Note: the PDK is modified. The flow below ran on IHP SG13G2 with a modified .lib file, in which the cells' delays, pin capacitances and power were randomly rescaled. The results are therefore not those of the original IHP SG13G2. The other PDK files (.lef, .gds, wire RC) are unchanged.

$ cat src/rtl/car_sensor_detector.sv
// car_sensor_detector: debounces two raw loop sensors into latched EW/NS requests,
// released on service and capped by a per-direction maximum green-hold.
module car_sensor_detector #(
    parameter int DEBOUNCE  = 4,
    parameter int MAX_GREEN = 16,
    parameter int CNT_W     = 8
) (
    input  logic       clock,
    input  logic       reset,
    input  logic       EWSensor,
    input  logic       NSSensor,
    input  logic       EWLite,
    input  logic       NSLite,
    output logic       EWCar,
    output logic       NSCar,
    output logic [1:0] EWState,
    output logic [1:0] NSState
);
    typedef enum logic [1:0] {IDLE = 2'd0, QUAL = 2'd1, REQ = 2'd2, SERVE = 2'd3} state_t;
    localparam logic [CNT_W-1:0] DB_LAST  = CNT_W'(DEBOUNCE - 1);
    localparam logic [CNT_W-1:0] HOLD_MAX = CNT_W'(MAX_GREEN);
    localparam logic [CNT_W-1:0] ONE      = CNT_W'(1);
    logic [1:0] sensor, lite, car;
    logic [1:0] state [2];
    assign sensor = {NSSensor, EWSensor};
    assign lite   = {NSLite, EWLite};
    assign EWCar   = car[0];
    assign NSCar   = car[1];
    assign EWState = state[0];
    assign NSState = state[1];
    for (genvar c = 0; c < 2; c++) begin : g_ch
        logic             sync1_q, s_q;
        state_t           state_q, state_d;
        logic [CNT_W-1:0] dcnt_q, dcnt_d, hcnt_q, hcnt_d;
        always_comb begin
            state_d = state_q;
            dcnt_d  = dcnt_q;
            hcnt_d  = hcnt_q;
            case (state_q)
                IDLE: if (s_q) begin
                    state_d = QUAL;
                    dcnt_d  = ONE;
                end
                QUAL: if (!s_q) begin
                    state_d = IDLE;
                    dcnt_d  = '0;
                end else if (dcnt_q == DB_LAST) state_d = REQ;
                else dcnt_d = dcnt_q + ONE;
                REQ: if (lite[c]) begin
                    state_d = SERVE;
                    hcnt_d  = '0;
                end
                SERVE: begin
                    hcnt_d = (hcnt_q == HOLD_MAX) ? hcnt_q : hcnt_q + ONE;
                    if (!lite[c]) state_d = s_q ? REQ : IDLE;
                end
            endcase
        end
        always_ff @(posedge clock) begin
            if (reset) begin
                sync1_q <= 1'b0;
                s_q     <= 1'b0;
                state_q <= IDLE;
                dcnt_q  <= '0;
                hcnt_q  <= '0;
            end else begin
                sync1_q <= sensor[c];
                s_q     <= sync1_q;
                state_q <= state_d;
                dcnt_q  <= dcnt_d;
                hcnt_q  <= hcnt_d;
            end
        end
        // request drops during service once the vehicle leaves or the hold expires
        assign car[c] = (state_q == REQ) ||
                        (state_q == SERVE && s_q && (MAX_GREEN == 0 || hcnt_q < HOLD_MAX));
        assign state[c] = state_q;
    end
endmodule

$ cat config.mk
export PLATFORM = ihp-sg13g2
export DESIGN_NAME = car_sensor_detector
export DESIGN_NICKNAME = d
export VERILOG_FILES = /design/src/rtl/car_sensor_detector.sv
export SDC_FILE = /design/constraint.sdc
export NUM_CORES = 1
export LEC_CHECK = 0
export BUFFER_PORTS_ARGS = -buffer_cell sg13g2_buf_2
export CAP_MARGIN = 25
export CELL_PAD_IN_SITES_DETAIL_PLACEMENT = 1
export CELL_PAD_IN_SITES_GLOBAL_PLACEMENT = 2
export CORE_ASPECT_RATIO = 0.75
export CORE_MARGIN = 24
export CORE_UTILIZATION = 41
export DETAILED_ROUTE_END_ITERATION = 10
export GPL_ROUTABILITY_DRIVEN = 0
export GPL_TIMING_DRIVEN = 0
export HOLD_SLACK_MARGIN = 0.12
export LIB_FILES = /design/modified/sg13g2_stdcell_typ_1p20V_25C.lib
export PLACE_DENSITY_LB_ADDON = 0.1
export SYNTH_ARGS = -nofsm -noshare
export SYNTH_HDL_FRONTEND = slang
export SYNTH_SLANG_ARGS = --single-unit
$ cat constraint.sdc
create_clock -name clock -period 0.95 [get_ports clock]
set_input_delay 0.0475 -clock clock [delete_from_list [all_inputs] [get_ports clock]]
set_output_delay 0.0475 -clock clock [all_outputs]
set_load 0.02 [all_outputs]
$ cat ihp-sg13g2_excerpts/config.mk
# Some lines of ihp-sg13g2/config.mk
# The design's config.mk overrides what is set with ?=.
export DONT_USE_CELLS += \
sg13g2_lgcp_1 \
sg13g2_sighold \
sg13g2_slgcp_1 \
sg13g2_dfrbp_2
export CORE_MARGIN ?= 17.5
export PLACE_DENSITY ?= 0.65
export MIN_ROUTING_LAYER    ?= Metal2
export MAX_ROUTING_LAYER    ?= Metal5
$ cat ihp-sg13g2_excerpts/tech.lef
# Some lines of ihp-sg13g2/lef/sg13g2_tech.lef
LAYER Metal2
  TYPE ROUTING ;
  DIRECTION VERTICAL ;
  PITCH 0.48 ;
  WIDTH 0.20 ;
END Metal2
LAYER Metal3
  TYPE ROUTING ;
  DIRECTION HORIZONTAL ;
  PITCH 0.42 ;
  WIDTH 0.20 ;
END Metal3
LAYER Metal4
  TYPE ROUTING ;
  DIRECTION VERTICAL ;
  PITCH 0.48 ;
  WIDTH 0.20 ;
END Metal4
LAYER Metal5
  TYPE ROUTING ;
  DIRECTION HORIZONTAL ;
  PITCH 0.42 ;
  WIDTH 0.20 ;
END Metal5
# Some lines of ihp-sg13g2/lef/sg13g2_stdcell.lef
SITE CoreSite
  CLASS CORE ;
  SIZE 0.48 BY 3.78 ;
END CoreSite
$ cat ihp-sg13g2_excerpts/setRC.tcl
# Some lines of ihp-sg13g2/setRC.tcl
# kohm/um and pF/um, for estimates until the routed wires are extracted.
set_layer_rc -layer Metal2 -resistance 2.53519E-03 -capacitance 1.69121E-04
set_layer_rc -layer Metal3 -resistance 1.54329E-03 -capacitance 1.82832E-04
set_layer_rc -layer Metal4 -resistance 6.31424E-04 -capacitance 1.66454E-04
set_layer_rc -layer Metal5 -resistance 6.84051E-04 -capacitance 8.57431E-05
set_wire_rc -signal -resistance 2.07259E-03 -capacitance 1.73072E-04
set_wire_rc -clock -resistance 2.48603E-03 -capacitance 1.44812E-04
$ cat ihp-sg13g2_excerpts/modified/cells.lib
/* Modified .lib (not the original IHP SG13G2 values) */
/* An excerpt, not the whole library; the values are the modified ones that the flow read. It holds,
   for a selection of cell families, the type with the most total area after synthesis of the first
   run. Some cells of the worst setup path after layout of the first run are included. Some of that
   path's arcs have their delay table, with only the index points near the path's slews and loads.
   Further tables are examples, with their first few index points only. Everything else is left out.
   */
/* /design/modified/sg13g2_stdcell_typ_1p20V_25C.lib (modified) */
library (sg13g2_stdcell_typ_1p20V_25C) {
  delay_model : table_lookup;
  capacitive_load_unit (1,pf);
  leakage_power_unit : "1pW";
  time_unit : "1ns";
  voltage_unit : "1V";
  nom_voltage : 1.2;
  power_lut_template (POWER_7x7ds1) {
    variable_1 : input_transition_time;
    variable_2 : total_output_net_capacitance;
  }
  lu_table_template (TIMING_DELAY_7x7ds1) {
    variable_1 : input_net_transition;
    variable_2 : total_output_net_capacitance;
  }
  power_lut_template (passive_POWER_7x1ds1) {
    variable_1 : input_transition_time;
  }
  cell (sg13g2_a21oi_1) {
    area : 9.072;
    cell_leakage_power : 131.649;
    pin (Y) {
      direction : "output";
      function : "!((A1*A2)+B1)";
      timing () {
        related_pin : "A1";
        timing_sense : negative_unate;
        timing_type : combinational;
        cell_fall (TIMING_DELAY_7x7ds1) {
          index_1 ("0.0966, 0.174, 0.3294");
          index_2 ("0.001, 0.0234");
          values ( \
            "0.063142, 0.162184", \
            "0.079917, 0.196177", \
            "0.103155, 0.250012" \
          );
        }
      }
    }
    pin (A1) {
      direction : "input";
      capacitance : 0.00322489;
    }
    pin (A2) {
      direction : "input";
      capacitance : 0.00326295;
    }
    pin (B1) {
      direction : "input";
      capacitance : 0.00307977;
    }
  }
  cell (sg13g2_and4_1) {
    area : 14.5152;
    cell_leakage_power : 182.291;
    pin (X) {
      direction : "output";
      function : "(A*B*C*D)";
      timing () {
        related_pin : "D";
        timing_sense : positive_unate;
        timing_type : combinational;
        cell_rise (TIMING_DELAY_7x7ds1) {
          index_1 ("0.0186, 0.0966");
          index_2 ("0.001, 0.0234, 0.039");
          values ( \
            "0.135479, 0.21584, 0.260001", \
            "0.16259, 0.243323, 0.287361" \
          );
        }
      }
    }
    pin (A) {
      direction : "input";
      capacitance : 0.00232237;
    }
    pin (B) {
      direction : "input";
      capacitance : 0.00244587;
    }
    pin (C) {
      direction : "input";
      capacitance : 0.00244137;
    }
    pin (D) {
      direction : "input";
      capacitance : 0.00244917;
    }
  }
  cell (sg13g2_buf_16) {
    area : 45.36;
    cell_leakage_power : 3227.96;
    pin (X) {
      direction : "output";
      function : "A";
    }
    pin (A) {
      direction : "input";
      capacitance : 0.0141514;
    }
  }
  cell (sg13g2_buf_2) {
    area : 9.072;
    pin (X) {
      direction : "output";
      function : "A";
      timing () {
        related_pin : "A";
        timing_sense : positive_unate;
        timing_type : combinational;
        cell_fall (TIMING_DELAY_7x7ds1) {
          index_1 ("0.0186, 0.0966, 0.174");
          index_2 ("0.001, 0.0468");
          values ( \
            "0.0518905, 0.104183", \
            "0.0827294, 0.136127", \
            "0.103005, 0.158021" \
          );
        }
      }
    }
    pin (A) {
      direction : "input";
      capacitance : 0.00217399;
    }
  }
  cell (sg13g2_dfrbpq_1) {
    area : 48.9888;
    cell_leakage_power : 878.088;
    pin (Q) {
      direction : "output";
      function : "IQ";
      timing () {
        related_pin : "CLK";
        timing_sense : non_unate;
        timing_type : rising_edge;
        cell_rise (TIMING_DELAY_7x7ds1) {
          index_1 ("0.0186, 0.0966, 0.174");
          index_2 ("0.0234, 0.039");
          values ( \
            "0.163951, 0.196005", \
            "0.192179, 0.224319", \
            "0.211085, 0.243217" \
          );
        }
      }
    }
    pin (CLK) {
      direction : "input";
      capacitance : 0.00229883;
      internal_power () {
        rise_power (passive_POWER_7x1ds1) {
          index_1 ("0.0186, 0.0966, 0.174");
          values ( \
            "0.0149132, 0.0143917, 0.0144273" \
          );
        }
      }
    }
    pin (D) {
      direction : "input";
      capacitance : 0.00117828;
    }
    pin (RESET_B) {
      direction : "input";
      capacitance : 0.00422193;
    }
    ff (IQ,IQN) {
      clear : "RESET_B'";
      clocked_on : "CLK";
      next_state : "D";
    }
  }
  cell (sg13g2_inv_1) {
    area : 5.4432;
    cell_leakage_power : 128.527;
    pin (Y) {
      direction : "output";
      function : "!(A)";
      timing () {
        related_pin : "A";
        timing_sense : negative_unate;
        timing_type : combinational;
        cell_rise (TIMING_DELAY_7x7ds1) {
          index_1 ("0.0186, 0.0966");
          index_2 ("0.001, 0.0234, 0.039");
          values ( \
            "0.0199478, 0.08235, 0.124293", \
            "0.0386384, 0.123558, 0.167172" \
          );
        }
      }
    }
    pin (A) {
      direction : "input";
      capacitance : 0.00364166;
    }
  }
  cell (sg13g2_mux2_1) {
    area : 18.144;
    cell_leakage_power : 354.728;
    pin (X) {
      direction : "output";
      function : "(!S*A0)+(S*A1)";
      timing () {
        related_pin : "A0";
        timing_sense : positive_unate;
        timing_type : combinational;
        cell_rise (TIMING_DELAY_7x7ds1) {
          index_1 ("0.0186, 0.0966, 0.174");
          index_2 ("0.001, 0.0234, 0.039");
          values ( \
            "0.0754296, 0.142855, 0.185236", \
            "0.109336, 0.177079, 0.219553", \
            "0.13241, 0.201005, 0.243615" \
          );
        }
      }
    }
    pin (A0) {
      direction : "input";
      capacitance : 0.00330885;
    }
    pin (A1) {
      direction : "input";
      capacitance : 0.00343269;
    }
    pin (S) {
      direction : "input";
      capacitance : 0.00600987;
    }
  }
  cell (sg13g2_nand2_1) {
    area : 7.2576;
    cell_leakage_power : 124.306;
    pin (Y) {
      direction : "output";
      function : "!(A*B)";
    }
    pin (A) {
      direction : "input";
      capacitance : 0.00314566;
    }
    pin (B) {
      direction : "input";
      capacitance : 0.00324615;
    }
  }
  cell (sg13g2_nand4_1) {
    area : 10.8864;
    pin (Y) {
      direction : "output";
      function : "!(A*B*C*D)";
      timing () {
        related_pin : "C";
        timing_sense : negative_unate;
        timing_type : combinational;
        cell_fall (TIMING_DELAY_7x7ds1) {
          index_1 ("0.0186, 0.0966");
          index_2 ("0.001, 0.0234, 0.039");
          values ( \
            "0.0879006, 0.285397, 0.421379", \
            "0.116372, 0.318683, 0.455129" \
          );
        }
      }
    }
    pin (A) {
      direction : "input";
      capacitance : 0.00312942;
    }
    pin (B) {
      direction : "input";
      capacitance : 0.00328127;
    }
    pin (C) {
      direction : "input";
      capacitance : 0.00330169;
    }
    pin (D) {
      direction : "input";
      capacitance : 0.00326928;
    }
  }
  cell (sg13g2_nor2_1) {
    area : 7.2576;
    cell_leakage_power : 175.798;
    pin (Y) {
      direction : "output";
      function : "!(A+B)";
      timing () {
        related_pin : "A";
        timing_sense : negative_unate;
        timing_type : combinational;
        cell_rise (TIMING_DELAY_7x7ds1) {
          index_1 ("0.0186, 0.0966, 0.174");
          index_2 ("0.001, 0.0234, 0.039");
          values ( \
            "0.0398505, 0.164271, 0.249561", \
            "0.0623301, 0.193838, 0.279415", \
            "0.0745446, 0.219636, 0.306305" \
          );
        }
      }
      internal_power () {
        related_pin : "B";
        rise_power (POWER_7x7ds1) {
          index_1 ("0.0186, 0.0966, 0.174");
          index_2 ("0.001, 0.0234, 0.039");
          values ( \
            "0.00399348, 0.00474041, 0.0047449", \
            "0.00384434, 0.00428758, 0.00435108", \
            "0.00411983, 0.00424804, 0.00428207" \
          );
        }
      }
    }
    pin (A) {
      direction : "input";
      capacitance : 0.00261498;
    }
    pin (B) {
      direction : "input";
      capacitance : 0.00251039;
    }
  }
  cell (sg13g2_o21ai_1) {
    area : 9.072;
    cell_leakage_power : 176.03;
    pin (Y) {
      direction : "output";
      function : "!((A1+A2)*B1)";
      timing () {
        related_pin : "A1";
        timing_sense : negative_unate;
        timing_type : combinational;
        cell_rise (TIMING_DELAY_7x7ds1) {
          index_1 ("0.0186, 0.0966, 0.174");
          index_2 ("0.001, 0.0234");
          values ( \
            "0.0741941, 0.248226", \
            "0.105837, 0.284196", \
            "0.126411, 0.314979" \
          );
        }
      }
    }
    pin (A1) {
      direction : "input";
      capacitance : 0.00306811;
    }
    pin (A2) {
      direction : "input";
      capacitance : 0.00303995;
    }
    pin (B1) {
      direction : "input";
      capacitance : 0.00292076;
    }
  }
  cell (sg13g2_or3_1) {
    area : 12.7008;
    cell_leakage_power : 164.596;
    pin (X) {
      direction : "output";
      function : "(A+B+C)";
      timing () {
        related_pin : "A";
        timing_sense : positive_unate;
        timing_type : combinational;
        cell_rise (TIMING_DELAY_7x7ds1) {
          index_1 ("0.0186, 0.0966");
          index_2 ("0.001, 0.0234, 0.039");
          values ( \
            "0.0509996, 0.104436, 0.138967", \
            "0.0832992, 0.137047, 0.171546" \
          );
        }
      }
    }
    pin (A) {
      direction : "input";
      capacitance : 0.00215321;
    }
    pin (B) {
      direction : "input";
      capacitance : 0.00209793;
    }
    pin (C) {
      direction : "input";
      capacitance : 0.00199456;
    }
  }
  cell (sg13g2_tiehi) {
    area : 7.2576;
    cell_leakage_power : 74.9053;
    pin (L_HI) {
      direction : "output";
      function : "1";
    }
  }
  cell (sg13g2_xnor2_1) {
    area : 14.5152;
    cell_leakage_power : 266.831;
    pin (Y) {
      direction : "output";
      function : "!(A^B)";
      timing () {
        related_pin : "A";
        timing_sense : non_unate;
        timing_type : combinational;
        cell_rise (TIMING_DELAY_7x7ds1) {
          index_1 ("0.0186, 0.0966");
          index_2 ("0.001, 0.0234, 0.039");
          values ( \
            "0.0353575, 0.12117, 0.179626", \
            "0.0532596, 0.142079, 0.200771" \
          );
        }
      }
      internal_power () {
        related_pin : "B";
        rise_power (POWER_7x7ds1) {
          index_1 ("0.0186, 0.0966, 0.174");
          index_2 ("0.001, 0.0234");
          values ( \
            "0.00779557, 0.00776317", \
            "0.00746512, 0.00761962", \
            "0.00747059, 0.00763328" \
          );
        }
      }
    }
    pin (A) {
      direction : "input";
      capacitance : 0.00579044;
    }
    pin (B) {
      direction : "input";
      capacitance : 0.00524096;
    }
  }
}
Results with the modified .lib:
---- The excerpt's cells in the synthesized netlist of the first run ----
cells by type
  cell type         number  area of all instances (um^2)
  dfrbpq_1          40      1,959.6
  nor2_1            31      225.0
  xnor2_1           15      217.7
  o21ai_1           18      163.3
  a21oi_1           15      136.1
  nand2_1           14      101.6
  inv_1             14      76.2
  mux2_1            4       72.6
  nand4_1           6       65.3
  buf_16            1       45.4
  and4_1            3       43.5
  or3_1             3       38.1
  buf_2             4       36.3
  tiehi             1       7.3
  other types (19)  76      821.7
  total             245     4,009.6

---- Cell delays on the worst setup path of the routed design of the first run ----
With extracted wires. A load is pins plus wire; the timer also models wire resistance, so a delay can differ from the table's value at that load.
start of the path
  path type ............................... register to register
  launch clock arrival .................... 0.1794 ns
arc by arc
  cell type  timing arc  transitions   input wire delay (ns)  input transition (ns)  output load (pF)  arc delay (ns)  arrival at the output (ns)
  dfrbpq_1   CLK -> Q    rise -> rise  0.0000                 0.0326                 0.0247            0.1716          0.3509
  and4_1     D -> X      rise -> rise  0.0003                 0.0786                 0.0114            0.1938          0.5450
  nand4_1    C -> Y      rise -> fall  0.0000                 0.0672                 0.0044            0.1364          0.6814
  buf_2      A -> X      fall -> fall  0.0000                 0.1093                 0.0118            0.0986          0.7801
  o21ai_1    A1 -> Y     fall -> rise  0.0001                 0.0281                 0.0071            0.1258          0.9060
  a21oi_1    A1 -> Y     rise -> fall  0.0001                 0.1150                 0.0034            0.0780          0.9842
end of the path
  arrival time ............................ 0.9842 ns
  data required time ...................... 1.0385 ns
  slack ................................... 0.0543 ns

Results with the modified .lib:
==> results of run 1 <==
[cell type report]
class | count | share of cell area, %
clock buffers | 9 | 2.71
inverters | 14 | 1.58
plain buffers | 14 | 3.54
multi-input cells | 176 | 38.3
flip-flops and latches | 40 | 40.7
repair buffers | 33 | 7.19
tie cells | 40 | 6.02
[registers in the layout, indices dropped and copies added, names as in the netlist]
| register | cells |
|---|---|
| NSState | 2 |
| g_ch.sync1_q | 2 |
| EWState | 2 |
| g_ch.hcnt_q | 16 |
| g_ch.dcnt_q | 16 |
| g_ch.s_q | 2 |
[worst min path at each step]
stage	endpoint	cells past startpoint
CTS	g_ch[1].s_q	1
floorplan	g_ch[0].sync1_q	1
global route	g_ch[0].s_q	1
finish	g_ch[1].s_q	1
detailed placement	g_ch[1].sync1_q	2
global placement	g_ch[1].sync1_q	2
[worst max-delay path: cells and delay by family (launching register included)]
| kind | cells | cell delay (ns) |
|---|---|---|
| AOI/OAI and AO/OA | 2 | 0.21 |
| buffers and inverters | 1 | 0.10 |
| DFF | 1 | 0.17 |
| and+or+nand+nor | 2 | 0.33 |
[layer usage]
metal	share of wire (%)	global-route usage, %
Metal2	56	11.7
Metal4	0.40	0
Metal5	0	0
Metal3	43	7.46
[cells by family (layout without fill, tap and decap cells)]
logic type             after synthesis  after routing
XOR/XNOR                            15             15
AND/OR/NAND/NOR                    110            110
buffers and inverters               28             70
multiplexers                         4              4
other                                1             40
flip-flops                          40             40
AO/OA/AOI/OAI                       47             47
[power breakdown]
group,switching [mW],total (mW),internal [mW]
Clock,0.335,0.908,0.573
Sequential,0.00809,3.11,3.10
Combinational,0.0663,0.152,0.0852
[stage by stage]
step | cell area [sq um] | utilization, % | power [mW]
floorplan | 4290 | - | 3.21
global placement | 4380 | 46.3 | 3.24
detailed placement | 4430 | 46.9 | 3.25
CTS | 4720 | 49.9 | 4.18
global route | 4820 | 51.0 | 4.27
finish | 4820 | 51.0 | 4.17
[repair_timing]
item / in CTS / in global routing
hold buffers: 6 / 0
pin swaps: 5 / 5
gates cloned: 0 / 0
setup endpoints to repair: 16 / 20
gates resized for setup: 4 / 14
setup buffers: 6 / 4
endpoints found under the hold margin: 10 / 0
[layout by cell type (no fill, tap or decap), types with 5 or more instances in the layout]
cell type and count:
nand4_1 6, a21o_1 5, nand3_1 10, nand2_1 13, buf_4 15, dlygate4sd3_1 6
nand3b_1 5, tiehi 40, nor3_1 5, nor2_1 31, nor2b_1 7, a22oi_1 5
dfrbpq_1 38, nor4_1 7, buf_2 22, inv_1 14, o21ai_1 18, a21oi_1 15
xnor2_1 15, buf_1 12
==> results.py, run 1 <==
metrics = {
    "route": {
        "wl_metal4_um": 29,
        "firstDrtPassIters": 4,
        "drc_errors": 0,
        "wl_metal2_um": 4040,
        "wl_per_cell_um": 22.0,
        "routed-via-count": 1812,
        "drt-total-wl_um": 7170,
        "ant_nets": 0,
        "drt_iter0_drc": 152,
        "metal3_length_um": 3110,
        "vias_per_cell": 5.56,
    },
    "logic_synthesis": {
        "ys.flop_type": "dfrbpq_1",
        "netlist_top_cells_area": "dfrbpq_1 49%, nor2_1 5.6%, xnor2_1 5.4%",
        "avgSynthCellArea_sq_um": 16.4,
        "synth_top_area_cell": "dfrbpq_1",
        "synth_seq_cells": 40,
        "netlist_instances": 245,
        "synth_xor_area_share_pct": 5.43,
        "syn-cell-area_sq_um": 4010,
        "synthTopCellsByCount": "40 x dfrbpq_1, 31 x nor2_1, 18 x o21ai_1, 15 x a21oi_1, 15 x xnor2_1",
        "synth_mux_area_share_pct": 1.81,
        "ys_seq_area_share_pct": 48.9,
        "synth_warnings": 1,
        "yosys.area_share.simple_pct": 25.7,
        "synth_most_common_cell": "dfrbpq_1",
        "synth_compound_area_share_pct": 11.9,
        "synth.top_cell.area_share_pct": 48.9,
        "yosys.cell_types.count": 33,
        "synth_comb_area_leader": "simple AND/OR/NAND/NOR gates",
    },
    "global_routing": {
        "grt_pass1_wl_um": 11600,
        "grtUsageTotal_pct": 4.67,
        "overflow": 0,
        "antenna_found_initial": 0,
        "grt_pass1_vias": 1932,
        "grt_max_degree": 9,
    },
    "worst_setup_path": {
        "required_ns": 1.04,
        "critPathKind": "reg -> reg",
        "path_max_fanout": 6,
        "cp-startpoint": "g_ch[1].dcnt_q[0]",
        "r2r_slack_ns": 0.05,
        "critical_path.max_stage_delay_ns": 0.19,
        "endpoint_kind": "flop",
        "r2r-start": "g_ch[1].dcnt_q[0]",
        "cp-start-kind": "flop",
        "crit_slowest_cell": "and4_1",
        "critPathCapture": "g_ch[1].dcnt_q[6]",
        "ff2ff_path_depth": 5,
        "cp.arrival_ns": 0.98,
        "r2r-end": "g_ch[1].dcnt_q[6]",
        "path_cells": "and4_1, nand4_1, buf_2, o21ai_1, a21oi_1",
    },
    "finish": {
        "seq_area_sq_um": 1960,
        "fin_cells": 326,
        "fin_nets": 334,
        "drive_above_1_share_pct": 15.6,
        "area_growth_pct": 20.3,
        "multi_input_area_sq_um": 1850,
        "fillers": 675,
        "n_antenna_cell": 0,
    },
    "timing": {
        "drv_fanout": 0,
        "fmax_mhz": 1120,
        "post-route-period-util_pct": 94.3,
        "tightest_slew_ns": 0.353,
        "setup_viol": 0,
        "fin_tns_setup_ns": 0,
        "worst_hold_slack_ns": 0.199,
        "final_hold_viol_count": 0,
        "final_max_slew_viol_count": 0,
        "finClkSkew_ns": 0.00398,
        "final.setup.worst_slack_ns": 0.0543,
        "period_minus_slack_ns": 0.896,
        "slew_headroom_pct": 85.9,
    },
    "die": {
        "fp.dieW_um": 162,
        "rows": 22,
        "ioPinCount": 12,
        "die_area_sq_um": 21700,
        "core-area_sq_um": 9460,
        "start_util_pct": 42.4,
        "die_h_um": 134,
        "tap-cell-count": 0,
    },
    "place": {
        "port_buffers": 10,
        "place_hpwl_um": 5140,
        "dp.cells": 301,
        "place_ws_ns": -0.141,
    },
    "clock_tree": {
        "ctsRootBufferMaster": "buf_4",
        "numCtsBuffers": 9,
        "clkTransAtPathRegs_ns": 0.03,
        "cts_max_path_buffers": 2,
        "tritoncts": "built",
        "htreeDepth": 3,
        "clock_latency_ns": 0.18,
        "clock-sinks": 40,
    },
    "flow_run": {
        "drv_cap": 0,
    },
    "hold_path": {
        "hold_path.startpoint": "g_ch[1].sync1_q",
        "hold_class": "reg -> reg",
    },
    "power": {
        "p_leak_nw": 387,
        "vdd_drop_max_mv": 7.87,
        "p_per_area_nw_per_um2": 864,
    },
    "outcome": {
        "outcome": "finished, final reports clean",
    },
}
(Power assumes the default switching activity.)
==> inputs of run 2 (changes only) <==
--- a/config.mk
+++ b/config.mk
@@ -11,5 +11,5 @@
 export CELL_PAD_IN_SITES_GLOBAL_PLACEMENT = 2
 export CORE_ASPECT_RATIO = 0.75
-export CORE_MARGIN = 24
+export CORE_MARGIN = 25
 export CORE_UTILIZATION = 41
 export DETAILED_ROUTE_END_ITERATION = 10
==> constraint.sdc (replaced) <==
create_clock -name clock -period 0.95 [get_ports clock]
set_input_delay 0.19 -clock clock [delete_from_list [all_inputs] [get_ports clock]]
set_output_delay 0.19 -clock clock [all_outputs]
set_load 0.02 [all_outputs]
Results with the modified .lib:
==> run 2 against run 1 <==
Against the previous run:
- sequential cell count stayed put
- largest cell class unchanged
- cell count is the same
- die area up 2.7%
- critical path type is now reg -> out
- clock skew grew 0.00066 ns
- combinational power decreased by 15%
- maximum frequency is 5.3% lower
- critical path depth down 1
- non-clock buffer count did not move
- setup slack got worse by 0.050 ns
- count of clock-buffer cells in the layout unchanged
==> results.py, run 2 (synthesis gave the netlist of run 1 again) <==
metrics = {
    "clock_tree": {
        "tritoncts": "built",
        "htreeDepth": 3,
        "numCtsBuffers": 9,
        "clkTransAtPathRegs_ns": 0.04,
        "clock_latency_ns": 0.18,
        "clock-sinks": 40,
        "ctsRootBufferMaster": "buf_4",
        "cts_max_path_buffers": 2,
    },
    "timing": {
        "setup_viol": 0,
        "drv_fanout": 0,
        "fin_tns_setup_ns": 0,
        "period_minus_slack_ns": 0.946,
        "tightest_slew_ns": 0.345,
        "final_hold_viol_count": 0,
        "rsz0062_at_grt": "yes",
        "slew_headroom_pct": 86.3,
        "fmax_mhz": 1060,
        "final_max_slew_viol_count": 0,
        "finClkSkew_ns": 0.00464,
        "post-route-period-util_pct": 99.6,
    },
    "global_routing": {
        "grt_pass1_vias": 1942,
        "grt_pass1_wl_um": 11600,
        "grtUsageTotal_pct": 4.65,
        "overflow": 0,
        "grt_max_degree": 9,
        "antenna_found_initial": 0,
    },
    "route": {
        "wl_metal2_um": 3940,
        "drt-total-wl_um": 7140,
        "drc_errors": 0,
        "vias_per_cell": 5.58,
        "ant_nets": 0,
        "wl_metal4_um": 32,
        "topRoutingLayerUsed": "Metal4",
        "firstDrtPassIters": 4,
        "wl_per_cell_um": 21.9,
        "routed-via-count": 1819,
        "drt_iter0_drc": 152,
        "metal3_length_um": 3170,
    },
    "finish": {
        "area_growth_pct": 20.9,
        "reg.largest.list": "g_ch.dcnt_q (16), g_ch.hcnt_q (16)",
        "fillers": 647,
        "n_antenna_cell": 0,
        "fin_nets": 334,
        "most-common-layout-cells": "40 x tiehi, 32 x dfrbpq_1, 31 x nor2_1, 24 x buf_2, 18 x o21ai_1",
        "drive_above_1_share_pct": 19.3,
        "layout_commonest_cell": "tiehi",
    },
    "power": {
        "p_per_area_nw_per_um2": 857,
        "p_leak_nw": 386,
        "p_total_mw": 4.15,
        "vdd_drop_max_mv": 10.2,
    },
    "outcome": {
        "outcome": "finished, final reports clean",
    },
    "worst_setup_path": {
        "ff2ff_path_depth": 10,
        "cp.arrival_ns": 0.76,
        "path_max_fanout": 3,
        "cp_top_family": "simple AND/OR/NAND/NOR gates",
        "endpoint_kind": "output pin",
        "critPathKind": "reg -> out",
        "cp_num_cells": 4,
        "crit_buf_inv": 1,
        "required_ns": 0.76,
        "cp-start-kind": "flop",
        "path_cells": "nor3_2, nand3b_1, a21oi_2, buf_8",
        "critical_path.max_stage_delay_ns": 0.14,
        "crit_slowest_cell": "dfrbpq_2",
    },
    "hold_path": {
        "worstHoldPathCells": 2,
        "hold_class": "in -> reg",
    },
    "die": {
        "start_util_pct": 42.6,
        "tap-cell-count": 0,
        "fp.dieW_um": 164,
        "die_area_sq_um": 22300,
        "rows": 22,
        "die_h_um": 136,
        "ioPinCount": 12,
        "core-area_sq_um": 9420,
    },
    "place": {
        "port_buffers": 10,
        "place_hpwl_um": 4960,
    },
    "flow_run": {
        "drv_cap": 0,
    },
}
run 2: power by group:
group / internal [mW] / switching [mW] / total (mW)
combinational: 0.0661 / 0.0633 / 0.129
clock: 0.573 / 0.343 / 0.916
sequential: 3.10 / 0.00789 / 3.11
total: 3.74 / 0.414 / 4.15
run 2: metrics by stage:
| stage | worst slack, ns | util, % | hold WS [ns] | instances | instance area (sq um) |
|---|---|---|---|---|---|
| 6_report | 0.00394 | 51.5 | 0.152 | 326 | 4850 |
| 3_5_place_dp | -0.127 | 47.1 | 0.195 | 301 | 4430 |
| 2_1_floorplan | 0.0735 | - | 0.191 | 284 | 4290 |
| 4_1_cts | -0.0122 | 50.1 | 0.128 | 320 | 4720 |
| 5_1_grt | -0.0803 | 51.5 | 0.134 | 326 | 4850 |
| 3_3_place_gp | 0.00116 | 46.5 | 0.193 | 294 | 4380 |
run 2: layout make-up:
class / instances / area, sq um / area share (%)
buffer: 14 / 180 / 3.71
timing repair buffer: 33 / 323 / 6.66
clock buffer: 9 / 131 / 2.69
inverter: 14 / 78.0 / 1.61
tie: 40 / 290 / 5.99
multi-input combinational: 176 / 1870 / 38.6
sequential: 40 / 1970 / 40.7
run 2: worst paths after layout:
path / slack [ns] / endpoint / start
hold / removal: 0.15 / g_ch[0].dcnt_q[1] / reset
setup reg to reg: 0.03 / g_ch[1].hcnt_q[0] / g_ch[1].hcnt_q[5]
hold reg to reg: 0.20 / g_ch[0].s_q / g_ch[0].sync1_q
setup / recovery: 0.004 / EWCar / g_ch[0].hcnt_q[6]
run 2: timing repair:
item / 4_1_cts / 5_1_grt
setup buffers: 10 / 5
setup endpoints to repair: 9 / 20
resized for setup: 15 / 16
pin swaps: 8 / 8
hold endpoints to repair: 0 / 2
hold buffers: 0 / 2
run 2: metal layers:
layer / global-route usage [%] / up-vias
Metal5: 0 / -
Metal4: 0 / 0
Metal3: 7.83 / 6
Metal2: 11.1 / 797
Metal1: - / 1016
